`src/rtl/dr_channel_arbiter_pkg.sv`:
```
// rtl/dr_channel_arbiter_pkg.sv - shared types and dual-rail helpers for the channel arbiter
package dr_chan_pkg;

    typedef enum logic [1:0] {
        IDLE   = 2'd0,
        DATA   = 2'd1,
        SPACER = 2'd2
    } state_t;

    localparam logic [7:0] DR_SPACER = 8'h00;

    // Bit i maps to rails {true, false} at positions {2i+1, 2i}.
    function automatic logic [7:0] dr_encode4(input logic [3:0] word);
        logic [7:0] code;
        code = '0;
        for (int i = 0; i < 4; i++) begin
            code[2*i+1] = word[i];
            code[2*i]   = ~word[i];
        end
        return code;
    endfunction

    function automatic logic dr_valid8(input logic [7:0] code);
        logic ok;
        ok = 1'b1;
        for (int i = 0; i < 4; i++) begin
            if (code[2*i+1] == code[2*i]) ok = 1'b0;
        end
        return ok;
    endfunction

endpackage

```
`src/rtl/dr_channel_arbiter_if.sv`:
```
// rtl/dr_channel_arbiter_if.sv - requester and dual-rail channel signal bundle
interface dr_channel_arbiter_if;
    logic       req0;
    logic [3:0] data0;
    logic       done0;
    logic       req1;
    logic [3:0] data1;
    logic       done1;
    logic [7:0] dr_data;
    logic       dr_ack;

    modport slave (
        input  req0, data0, req1, data1, dr_ack,
        output done0, done1, dr_data
    );

    modport master (
        output req0, data0, req1, data1, dr_ack,
        input  done0, done1, dr_data
    );
endinterface

```
`src/rtl/dr_channel_arbiter_ack_sync.sv`:
```
// rtl/dr_channel_arbiter_ack_sync.sv - flop-chain synchroniser for the async acknowledge
module ack_sync #(
    parameter int SYNC_STAGES = 2
) (
    input  logic i_clk,
    input  logic i_rst,
    input  logic i_async,
    output logic o_sync
);
    logic [SYNC_STAGES-1:0] r_sync;

    always_ff @(posedge i_clk) begin
        if (i_rst) begin
            r_sync <= '0;
        end else begin
            r_sync <= {r_sync[SYNC_STAGES-2:0], i_async};
        end
    end

    assign o_sync = r_sync[SYNC_STAGES-1];
endmodule

```
`src/rtl/dr_channel_arbiter.sv`:
```
// rtl/dr_channel_arbiter.sv - round-robin share of one dual-rail RZ channel between two requesters
module dr_channel_arbiter
    import dr_chan_pkg::*;
#(
    parameter int SYNC_STAGES = 2,
    parameter int TIMEOUT     = 64,
    parameter int CNT_W       = 7
) (
    input  logic                 i_clk,
    input  logic                 i_rst,
    dr_channel_arbiter_if.slave  bus,
    input  logic                 i_err_clr,
    output logic                 o_busy,
    output logic                 o_grant_id,
    output logic                 o_timeout_err
);
    localparam logic [CNT_W-1:0] LP_TMO      = CNT_W'(TIMEOUT);
    localparam logic [CNT_W-1:0] LP_TMO_LAST = CNT_W'(TIMEOUT - 1);

    logic             w_ack_s;
    state_t           r_state;
    state_t           w_state_nxt;
    logic [CNT_W-1:0] r_wdog;
    logic             w_wdog_last;
    logic [7:0]       r_dr_data;
    logic [7:0]       w_dr_data_nxt;
    logic             r_done0;
    logic             r_done1;
    logic             w_done0_nxt;
    logic             w_done1_nxt;
    logic             r_grant_id;
    logic             w_grant_nxt;
    logic             w_pick;
    logic             r_timeout_err;
    logic             w_to_set;
    logic             r_busy;

    ack_sync #(.SYNC_STAGES(SYNC_STAGES)) u_ack_sync (
        .i_clk   (i_clk),
        .i_rst   (i_rst),
        .i_async (bus.dr_ack),
        .o_sync  (w_ack_s)
    );

    // The transition edge is the one on which the counter would reach TIMEOUT.
    assign w_wdog_last = (r_wdog >= LP_TMO_LAST);

    always_comb begin
        w_state_nxt   = r_state;
        w_dr_data_nxt = r_dr_data;
        w_grant_nxt   = r_grant_id;
        w_pick        = r_grant_id;
        w_done0_nxt   = 1'b0;
        w_done1_nxt   = 1'b0;
        w_to_set      = 1'b0;
        case (r_state)
            IDLE: begin
                if (!w_ack_s && (bus.req0 || bus.req1)) begin
                    w_pick        = (bus.req0 && bus.req1) ? ~r_grant_id : bus.req1;
                    w_dr_data_nxt = dr_encode4(w_pick ? bus.data1 : bus.data0);
                    w_grant_nxt   = w_pick;
                    w_state_nxt   = DATA;
                end
            end
            DATA: begin
                if (w_ack_s) begin
                    w_dr_data_nxt = DR_SPACER;
                    w_state_nxt   = SPACER;
                end else if (w_wdog_last) begin
                    w_dr_data_nxt = DR_SPACER;
                    w_state_nxt   = SPACER;
                    w_to_set      = 1'b1;
                end
            end
            SPACER: begin
                if (!w_ack_s) begin
                    w_state_nxt = IDLE;
                    w_done0_nxt = ~r_grant_id;
                    w_done1_nxt = r_grant_id;
                end else if (w_wdog_last) begin
                    w_state_nxt = IDLE;
                    w_to_set    = 1'b1;
                end
            end
            default: begin
                w_dr_data_nxt = DR_SPACER;
                w_state_nxt   = IDLE;
            end
        endcase
    end

    always_ff @(posedge i_clk) begin
        if (i_rst) begin
            r_state       <= IDLE;
            r_wdog        <= '0;
            r_dr_data     <= DR_SPACER;
            r_done0       <= 1'b0;
            r_done1       <= 1'b0;
            r_grant_id    <= 1'b1;
            r_timeout_err <= 1'b0;
            r_busy        <= 1'b0;
        end else begin
            r_state    <= w_state_nxt;
            r_dr_data  <= w_dr_data_nxt;
            r_done0    <= w_done0_nxt;
            r_done1    <= w_done1_nxt;
            r_grant_id <= w_grant_nxt;
            r_busy     <= (w_state_nxt != IDLE);
            if (w_state_nxt != r_state) begin
                r_wdog <= '0;
            end else if (r_wdog != LP_TMO) begin
                r_wdog <= r_wdog + 1'b1;
            end
            if (w_to_set) begin
                r_timeout_err <= 1'b1;
            end else if (i_err_clr) begin
                r_timeout_err <= 1'b0;
            end
        end
    end

    always_ff @(posedge i_clk) begin
        if (!i_rst) begin
            assert (r_dr_data == DR_SPACER || dr_valid8(r_dr_data));
            assert (!(r_done0 && r_done1));
        end
    end

    assign bus.dr_data    = r_dr_data;
    assign bus.done0      = r_done0;
    assign bus.done1      = r_done1;
    assign o_busy         = r_busy;
    assign o_grant_id     = r_grant_id;
    assign o_timeout_err  = r_timeout_err;
endmodule

```
`src/flat_wrapper.sv`:
```
// flat-port wrapper written by rule: the top's interface ports become plain ports
module dr_channel_arbiter_flat import dr_chan_pkg::*;
#(
    parameter int SYNC_STAGES = 2,
    parameter int TIMEOUT     = 64,
    parameter int CNT_W       = 7
)
  (i_clk, i_rst, i_err_clr, o_busy, o_grant_id, o_timeout_err, bus_req0, bus_data0, bus_req1, bus_data1, bus_dr_ack, bus_done0, bus_done1, bus_dr_data);
  dr_channel_arbiter_if bus_i ();
  input  logic i_clk;
  input  logic i_rst;
  input  logic i_err_clr;
  output logic o_busy;
  output logic o_grant_id;
  output logic o_timeout_err;
  input wire logic [$bits(bus_i.req0)-1:0] bus_req0;
  input wire logic [$bits(bus_i.data0)-1:0] bus_data0;
  input wire logic [$bits(bus_i.req1)-1:0] bus_req1;
  input wire logic [$bits(bus_i.data1)-1:0] bus_data1;
  input wire logic [$bits(bus_i.dr_ack)-1:0] bus_dr_ack;
  output wire logic [$bits(bus_i.done0)-1:0] bus_done0;
  output wire logic [$bits(bus_i.done1)-1:0] bus_done1;
  output wire logic [$bits(bus_i.dr_data)-1:0] bus_dr_data;
  assign bus_i.req0 = bus_req0;
  assign bus_i.data0 = bus_data0;
  assign bus_i.req1 = bus_req1;
  assign bus_i.data1 = bus_data1;
  assign bus_i.dr_ack = bus_dr_ack;
  assign bus_done0 = bus_i.done0;
  assign bus_done1 = bus_i.done1;
  assign bus_dr_data = bus_i.dr_data;
  dr_channel_arbiter #(.SYNC_STAGES(SYNC_STAGES), .TIMEOUT(TIMEOUT), .CNT_W(CNT_W)) u_core (.i_clk(i_clk), .i_rst(i_rst), .bus(bus_i), .i_err_clr(i_err_clr), .o_busy(o_busy), .o_grant_id(o_grant_id), .o_timeout_err(o_timeout_err));
endmodule
```
`config.mk`:
```
export PLATFORM = ihp-sg13g2
export DESIGN_NAME = dr_channel_arbiter_flat
export DESIGN_NICKNAME = d
export VERILOG_FILES = /design/src/rtl/dr_channel_arbiter_pkg.sv /design/src/rtl/dr_channel_arbiter_if.sv /design/src/rtl/dr_channel_arbiter_ack_sync.sv /design/src/rtl/dr_channel_arbiter.sv /design/src/flat_wrapper.sv
export SDC_FILE = /design/constraint.sdc
export NUM_CORES = 1
export LEC_CHECK = 0
export BUFFER_PORTS_ARGS = -buffer_cell sg13g2_buf_2
export CAP_MARGIN = 10
export CORE_MARGIN = 24
export CORE_UTILIZATION = 54
export CTS_CLUSTER_DIAMETER = 60
export DETAILED_ROUTE_END_ITERATION = 10
export GPL_TIMING_DRIVEN = 0
export PLACE_DENSITY = 0.8
export SYNTH_ARGS = -nofsm -noshare
export SYNTH_HDL_FRONTEND = slang
export SYNTH_SLANG_ARGS = --single-unit
```
`constraint.sdc`:
```
create_clock -name i_clk -period 1.4 [get_ports i_clk]
set_input_delay 0.42 -clock i_clk [delete_from_list [all_inputs] [get_ports i_clk]]
set_output_delay 0.42 -clock i_clk [all_outputs]
set_load 0.05 [all_outputs]
```
==> run_results.csv, run 1 <==
group,metric,value,unit
power,leakage,0.0815,uW
placement,io_buffers,26,
route,drt_iter0_drc,91,
clock_network,numCtsBuffers,5,
power,p_per_area,530,nW/um^2
route,wl,3.84,mm
grt,antenna_found_initial,0,
clock_network,clockRootBuffer,"buf_2",
clock_network,clockBufferDepth,2,
sta,setup_viol,0,
floorplanning,die_w,112,um
route,wire_per_inst,20.7,um
grt,track_usage,4.60,%
final_layout,fill_cells,201,
sta,fmax,0.754,GHz
placement,gp_congestion,0.501,
clock_network,cts_resized,0,
route,wl_metal3,1.44,mm
logic_synthesis,ys_seq_area_share,52.8,%
logic_synthesis,ys_dominant_reg_cell,"dfrbpq_1",
placement,dp_cells,179,
grt,grt_pass1_vias,1017,
sta,hold_violations,0,
logic_synthesis,ys_ff_latch,24,
power,power_switching,288,uW
logic_synthesis,synthTopCellsByArea,"dfrbpq_1, mux2_1, o21ai_1, nor2b_1, xnor2_1",
sta,fanout_violations,0,
setup_path,cp-start-kind,"flop",
floorplanning,io_pins,27,
logic_synthesis,syn_area,2230,sq um
placement,dp_slack,-74.6,ps
route,ant_nets,0,
setup_path,critPathArrivalTime,1420,ps
grt,grt_pass1_wl,6.28,mm
sta,drv_slew,0,
sta,fin_crit_sh,94.7,%
final_layout,diodes,0,
logic_synthesis,synthesis.instances,126,
logic_synthesis,synth_top_area_share,52.8,%
logic_synthesis,yosys.area.top_type,"dfrbpq_1",
clock_network,htreeDepth,2,
final_layout,syn_to_final_growth,21.8,%
sta,worstMarginPinSlew,311,ps
power,clock_power_share,14.2,%
logic_synthesis,synth_cell_type_count,28,
final_layout,drive_gt1_share,19.5,%
run_status,outcome,"finished clean",
clock_network,cts_tree,"done",
grt,grt_max_degree,9,
final_layout,nets,201,
power,ir_drop,3.15,mV
floorplanning,start_util,57.7,%
floorplanning,nWellTaps,0,
setup_path,crit_fanout,7,
clock_network,clk-insertion-delay-late,200,ps
power,finalPower,1440,uW
logic_synthesis,syn_avg_cell_area,17.7,sq um
power,combPwrFrac,16.8,%
grt,grt_overflow,0,
floorplanning,core_area,3860,sq um
final_layout,instances_no_fill,185,
setup_path,cp.required,1490,ps
floorplanning,rows,16,
logic_synthesis,ys_warn_count,1,
power,swShare,20.1,%
sta,finalSetupTns,0,ps
route,drt-pass1-iter-count,4,
clock_network,clkTransAtPathRegs,70,ps
clock_network,clock_sinks,24,
power,power.internal,1150,uW
run,drv_cap,0,
floorplanning,die_h,112,um
logic_synthesis,yosysMostFrequentCell,"dfrbpq_1",
floorplanning,die_area,12600,sq um
sta,fin_ws,74.0,ps
setup_path,end_kind,"flop",
sta,min_period,1330,ps
route,drt-metal2-wl,2.23,mm
sta,relSlewSlack,87.6,%
route,routed_via_density,5.26,
route,drc,0,
route,vias,974,
hold_path,hold_path_class,"flop to flop",
placement,dp_hpwl,3.12,mm
setup_path,setup.worst_path.class,"flop to flop",
sta,clock-skew-final,7.49,ps
logic_synthesis,synth_common_cells,"dfrbpq_1, o21ai_1, nor2b_1",
power,seq_power_share,69.0,%
route,wl_metal4,174,um
[metal layers]
layer   track usage (%)  vias to the layer above  part of all wire, %
Metal2             12.6                      401                   58
Metal1                -                      547                    -
Metal3             6.58                       26                   37
Metal4                0                        0                  4.5
Metal5                0                        -                    0
[logic make-up (layout without fill, tap and decap cells)]
| logic type | count (synthesis) | in the layout | share of synthesized area (%) |
|---|---|---|---|
| compound gates | 23 | 23 | 10.3 |
| xor+xnor | 6 | 6 | 3.91 |
| buf+inv | 11 | 47 | 3.34 |
| flops | 24 | 24 | 52.8 |
| mux | 8 | 8 | 6.52 |
| other cells | 1 | 24 | 0.326 |
| simple gates | 53 | 53 | 22.8 |
[flip-flops by register name (all words and copies together) (netlist names)]
| signal | cells |
|---|---|
| u_core.bus.dr_data | 8 |
| u_core.r_wdog | 7 |
| u_core.r_state | 2 |
| u_core.u_ack_sync.r_sync | 2 |
| u_core.bus.done0 | 1 |
| u_core.bus.done1 | 1 |
| u_core.o_busy | 1 |
| u_core.o_grant_id | 1 |
| u_core.o_timeout_err | 1 |
[repair_timing]
action                                  4_1_cts  5_1_grt
endpoints found under the hold margin         0        0
pin swaps                                     1        1
setup buffers                                 0        1
endpoints found under the setup margin        2        7
hold buffers                                  0        0
[critical path: stages (launching register included)]
cell	delay (ps)
dfrbpq_1	250
nand4_1	300
o21ai_1	320
a221oi_1	130
buf_2	140
and2_1	80
[through the flow]
step	cell area [sq um]	utilization [%]	hold slack [ps]
finish	2710	70.3	269
global route	2710	70.3	283
CTS	2700	70.0	274
detailed placement	2660	68.8	254
global placement	2630	68.1	253
floorplan	2390	-	246
[power groups by stage]
stage               Combinational (uW)  Clock, uW  Sequential (uW)
floorplan                          125          0             1060
global placement                   232          0             1010
detailed placement                 240          0             1010
CTS                                241        213              991
global route                       263        242              992
finish                             241        204              991
[cells in the final DEF, fill, tap and decap left out, drive strengths merged]
cell type,instances
nor2b,11
nor3,2
a221oi,1
a21o,2
tiehi,24
dfrbpq,24
buf,40
inv,7
and3,4
or2,1
mux2,8
nand2b,3
a21oi,7
o21ai,12
nand4,1
nor4,5
nand3b,2
nand2,3
a22oi,1
and2,7
nor2,7
nand3,6
or3,1
xor2,1
xnor2,5
[path summary, 6_finish.rpt]
kind,from,cells after the start,slack (ps),endpoint
hold reg to reg,u_core.u_ack_sync.r_sync[0],1,270,u_core.u_ack_sync.r_sync[1]
hold / removal,u_core.u_ack_sync.r_sync[0],1,270,u_core.u_ack_sync.r_sync[1]
setup / recovery,u_core.r_wdog[1],5,70,u_core.r_wdog[4]
setup reg to reg,u_core.r_wdog[1],5,70,u_core.r_wdog[4]
[area by class of cell]
type | instances | area [sq um] | area share (%)
clock buffer | 5 | 45.4 | 1.67
timing repair buffer | 31 | 274 | 10.1
inverter | 7 | 38.1 | 1.40
tie | 24 | 174 | 6.42
sequential | 24 | 1180 | 43.3
multi-input combinational | 90 | 969 | 35.7
buffer | 4 | 36.3 | 1.34
Power figures use the tool's default switching activity.
==> inputs of run 2 (changes only) <==
- PLACE_DENSITY: 0.8 -> 0.89
==> run 2 against run 1 <==
Effect of this change:
- final area up 0.53%
- clock power decreased by 2%
- register-to-register slack improved by 95 ps
- via count is 5.1% higher
- sequential cell count did not move
- largest cell class unchanged
==> run_results.csv, run 2 (synthesis results as in run 1) <==
group,metric,value,unit
run_status,outcome,"finished clean",
clock_network,clockRootBuffer,"buf_2",
final_layout,nets,203,
setup_path,end_kind,"flop",
clock_network,clock_sinks,24,
final_layout,layout_commonest_cell,"buf_2",
sta,worstMarginPinSlew,293,ps
grt,track_usage,4.52,%
route,drt-pass1-iter-count,4,
setup_path,crit_fanout,8,
floorplanning,die_area,12600,sq um
sta,hold_violations,0,
grt,grt_pass1_vias,951,
power,p_per_area,527,nW/um^2
placement,dp_hpwl,3.25,mm
setup_path,path_cells,"buf_4 > buf_1 > nor3_2 > o21ai_1 > a221oi_1 > buf_2 > nor2b_1",
setup_path,cp-start-kind,"flop",
sta,min_period,1230,ps
final_layout,drive_gt1_share,19.3,%
final_layout,final_cell_mix,"buf_2, dfrbpq_1, tiehi",
final_layout,instances_no_fill,187,
route,vias,1024,
placement,gp_congestion,0.497,
floorplanning,nWellTaps,0,
clock_network,htreeDepth,2,
sta,fanout_violations,0,
clock_network,cts_resized,0,
placement,dp_cells,179,
sta,fmax,0.812,GHz
power,leakage,0.0845,uW
final_layout,multi_input_area,969,sq um
power,ir_drop,4.18,mV
setup_path,cp.required,1470,ps
setup_path,setup.worst_path.class,"flop to flop",
route,ant_nets,0,
clock_network,numCtsBuffers,5,
placement,dp_slack,-79.6,ps
clock_network,clkTransAtPathRegs,70,ps
floorplanning,start_util,57.7,%
setup_path,critPathArrivalTime,1310,ps
grt,grt_overflow,0,
final_layout,fill_cells,184,
setup_path,cp_num_buf_inv,3,
clock_network,clk-insertion-delay-late,200,ps
route,routed_via_density,5.48,
clock_network,clockBufferDepth,2,
route,wire_per_inst,21.1,um
final_layout,diodes,0,
floorplanning,rows,16,
final_layout,regArea,1180,sq um
grt,antenna_found_initial,0,
sta,holdWs,263,ps
sta,clock-skew-final,7.71,ps
grt,grt_max_degree,9,
sta,fin_crit_sh,87.9,%
floorplanning,core_area,3860,sq um
final_layout,final_util,70.6,%
sta,relSlewSlack,88.3,%
floorplanning,die_w,112,um
sta,fin_ws,169,ps
floorplanning,die_h,112,um
route,drt_iter0_drc,106,
sta,drv_slew,0,
placement,io_buffers,26,
setup_path,crit_family,"buffers and inverters",
route,drc,0,
hold_path,hold_path_class,"flop to flop",
grt,grt_pass1_wl,6.11,mm
final_layout,syn_to_final_growth,22.5,%
sta,rsz0062_at_grt,"no",
sta,setup_viol,0,
setup_path,cp_slowest_stage_delay,200,ps
setup_path,cp_slowest_cell,"nor3_2",
floorplanning,io_pins,27,
run,drv_cap,0,
clock_network,cts_tree,"done",
final_layout,largest_register_ff_count,8,
route,wl,3.95,mm
run 2: routing by layer:
layer   vias up  share of wire (%)  global-route usage (%)  wire (um)
Metal2      427                 60                    13.6       2370
Metal5        -                  0                       0          0
Metal3       46                 34                    5.48       1340
Metal4        0                6.1                       0        243
Metal1      551                  -                       -          -
run 2: path summary, 6_finish.rpt:
check,slack (ps),startpoint,cells past startpoint,endpoint
worst max register to register,170,u_core.r_state[0],7,u_core.r_wdog[5]
worst max-delay path,170,u_core.r_state[0],7,u_core.r_wdog[5]
worst min-delay path,260,u_core.u_ack_sync.r_sync[0],1,u_core.u_ack_sync.r_sync[1]
worst min register to register,260,u_core.u_ack_sync.r_sync[0],1,u_core.u_ack_sync.r_sync[1]
run 2: report_power, final:
part	internal [uW]	switching, uW	total [uW]
Sequential	975	17.2	992
Clock	71.4	129	200
Combinational	103	141	244
run 2: layout make-up:
class / count / area share [%]
tie cells: 24 / 6.39
multi-input cells: 90 / 35.5
repair buffers: 33 / 10.6
plain buffers: 4 / 1.33
flip-flops and latches: 24 / 43.1
clock buffers: 5 / 1.66
inverters: 7 / 1.40
run 2: through the flow:
stage / total power [uW] / setup TNS, ps / area (sq um)
2_1_floorplan: 1180 / 0 / 2390
3_3_place_gp: 1240 / 0 / 2630
3_5_place_dp: 1250 / -347 / 2660
4_1_cts: 1440 / 0 / 2700
5_1_grt: 1490 / 0 / 2730
6_report: 1440 / 0 / 2730
run 2: repair_timing:
action                                  4_1_cts  5_1_grt
setup buffers                                 0        3
hold buffers                                  0        0
gates cloned                                  0        0
pin swaps                                     1        2
endpoints found under the setup margin        1        7
run 2: worst register-to-register path, stage delays in order (launching register included):
cell	delay (ps)
dfrbpq_1	190
buf_4	80
buf_1	140
nor3_2	200
o21ai_1	90
a221oi_1	150
buf_2	140
nor2b_1	120
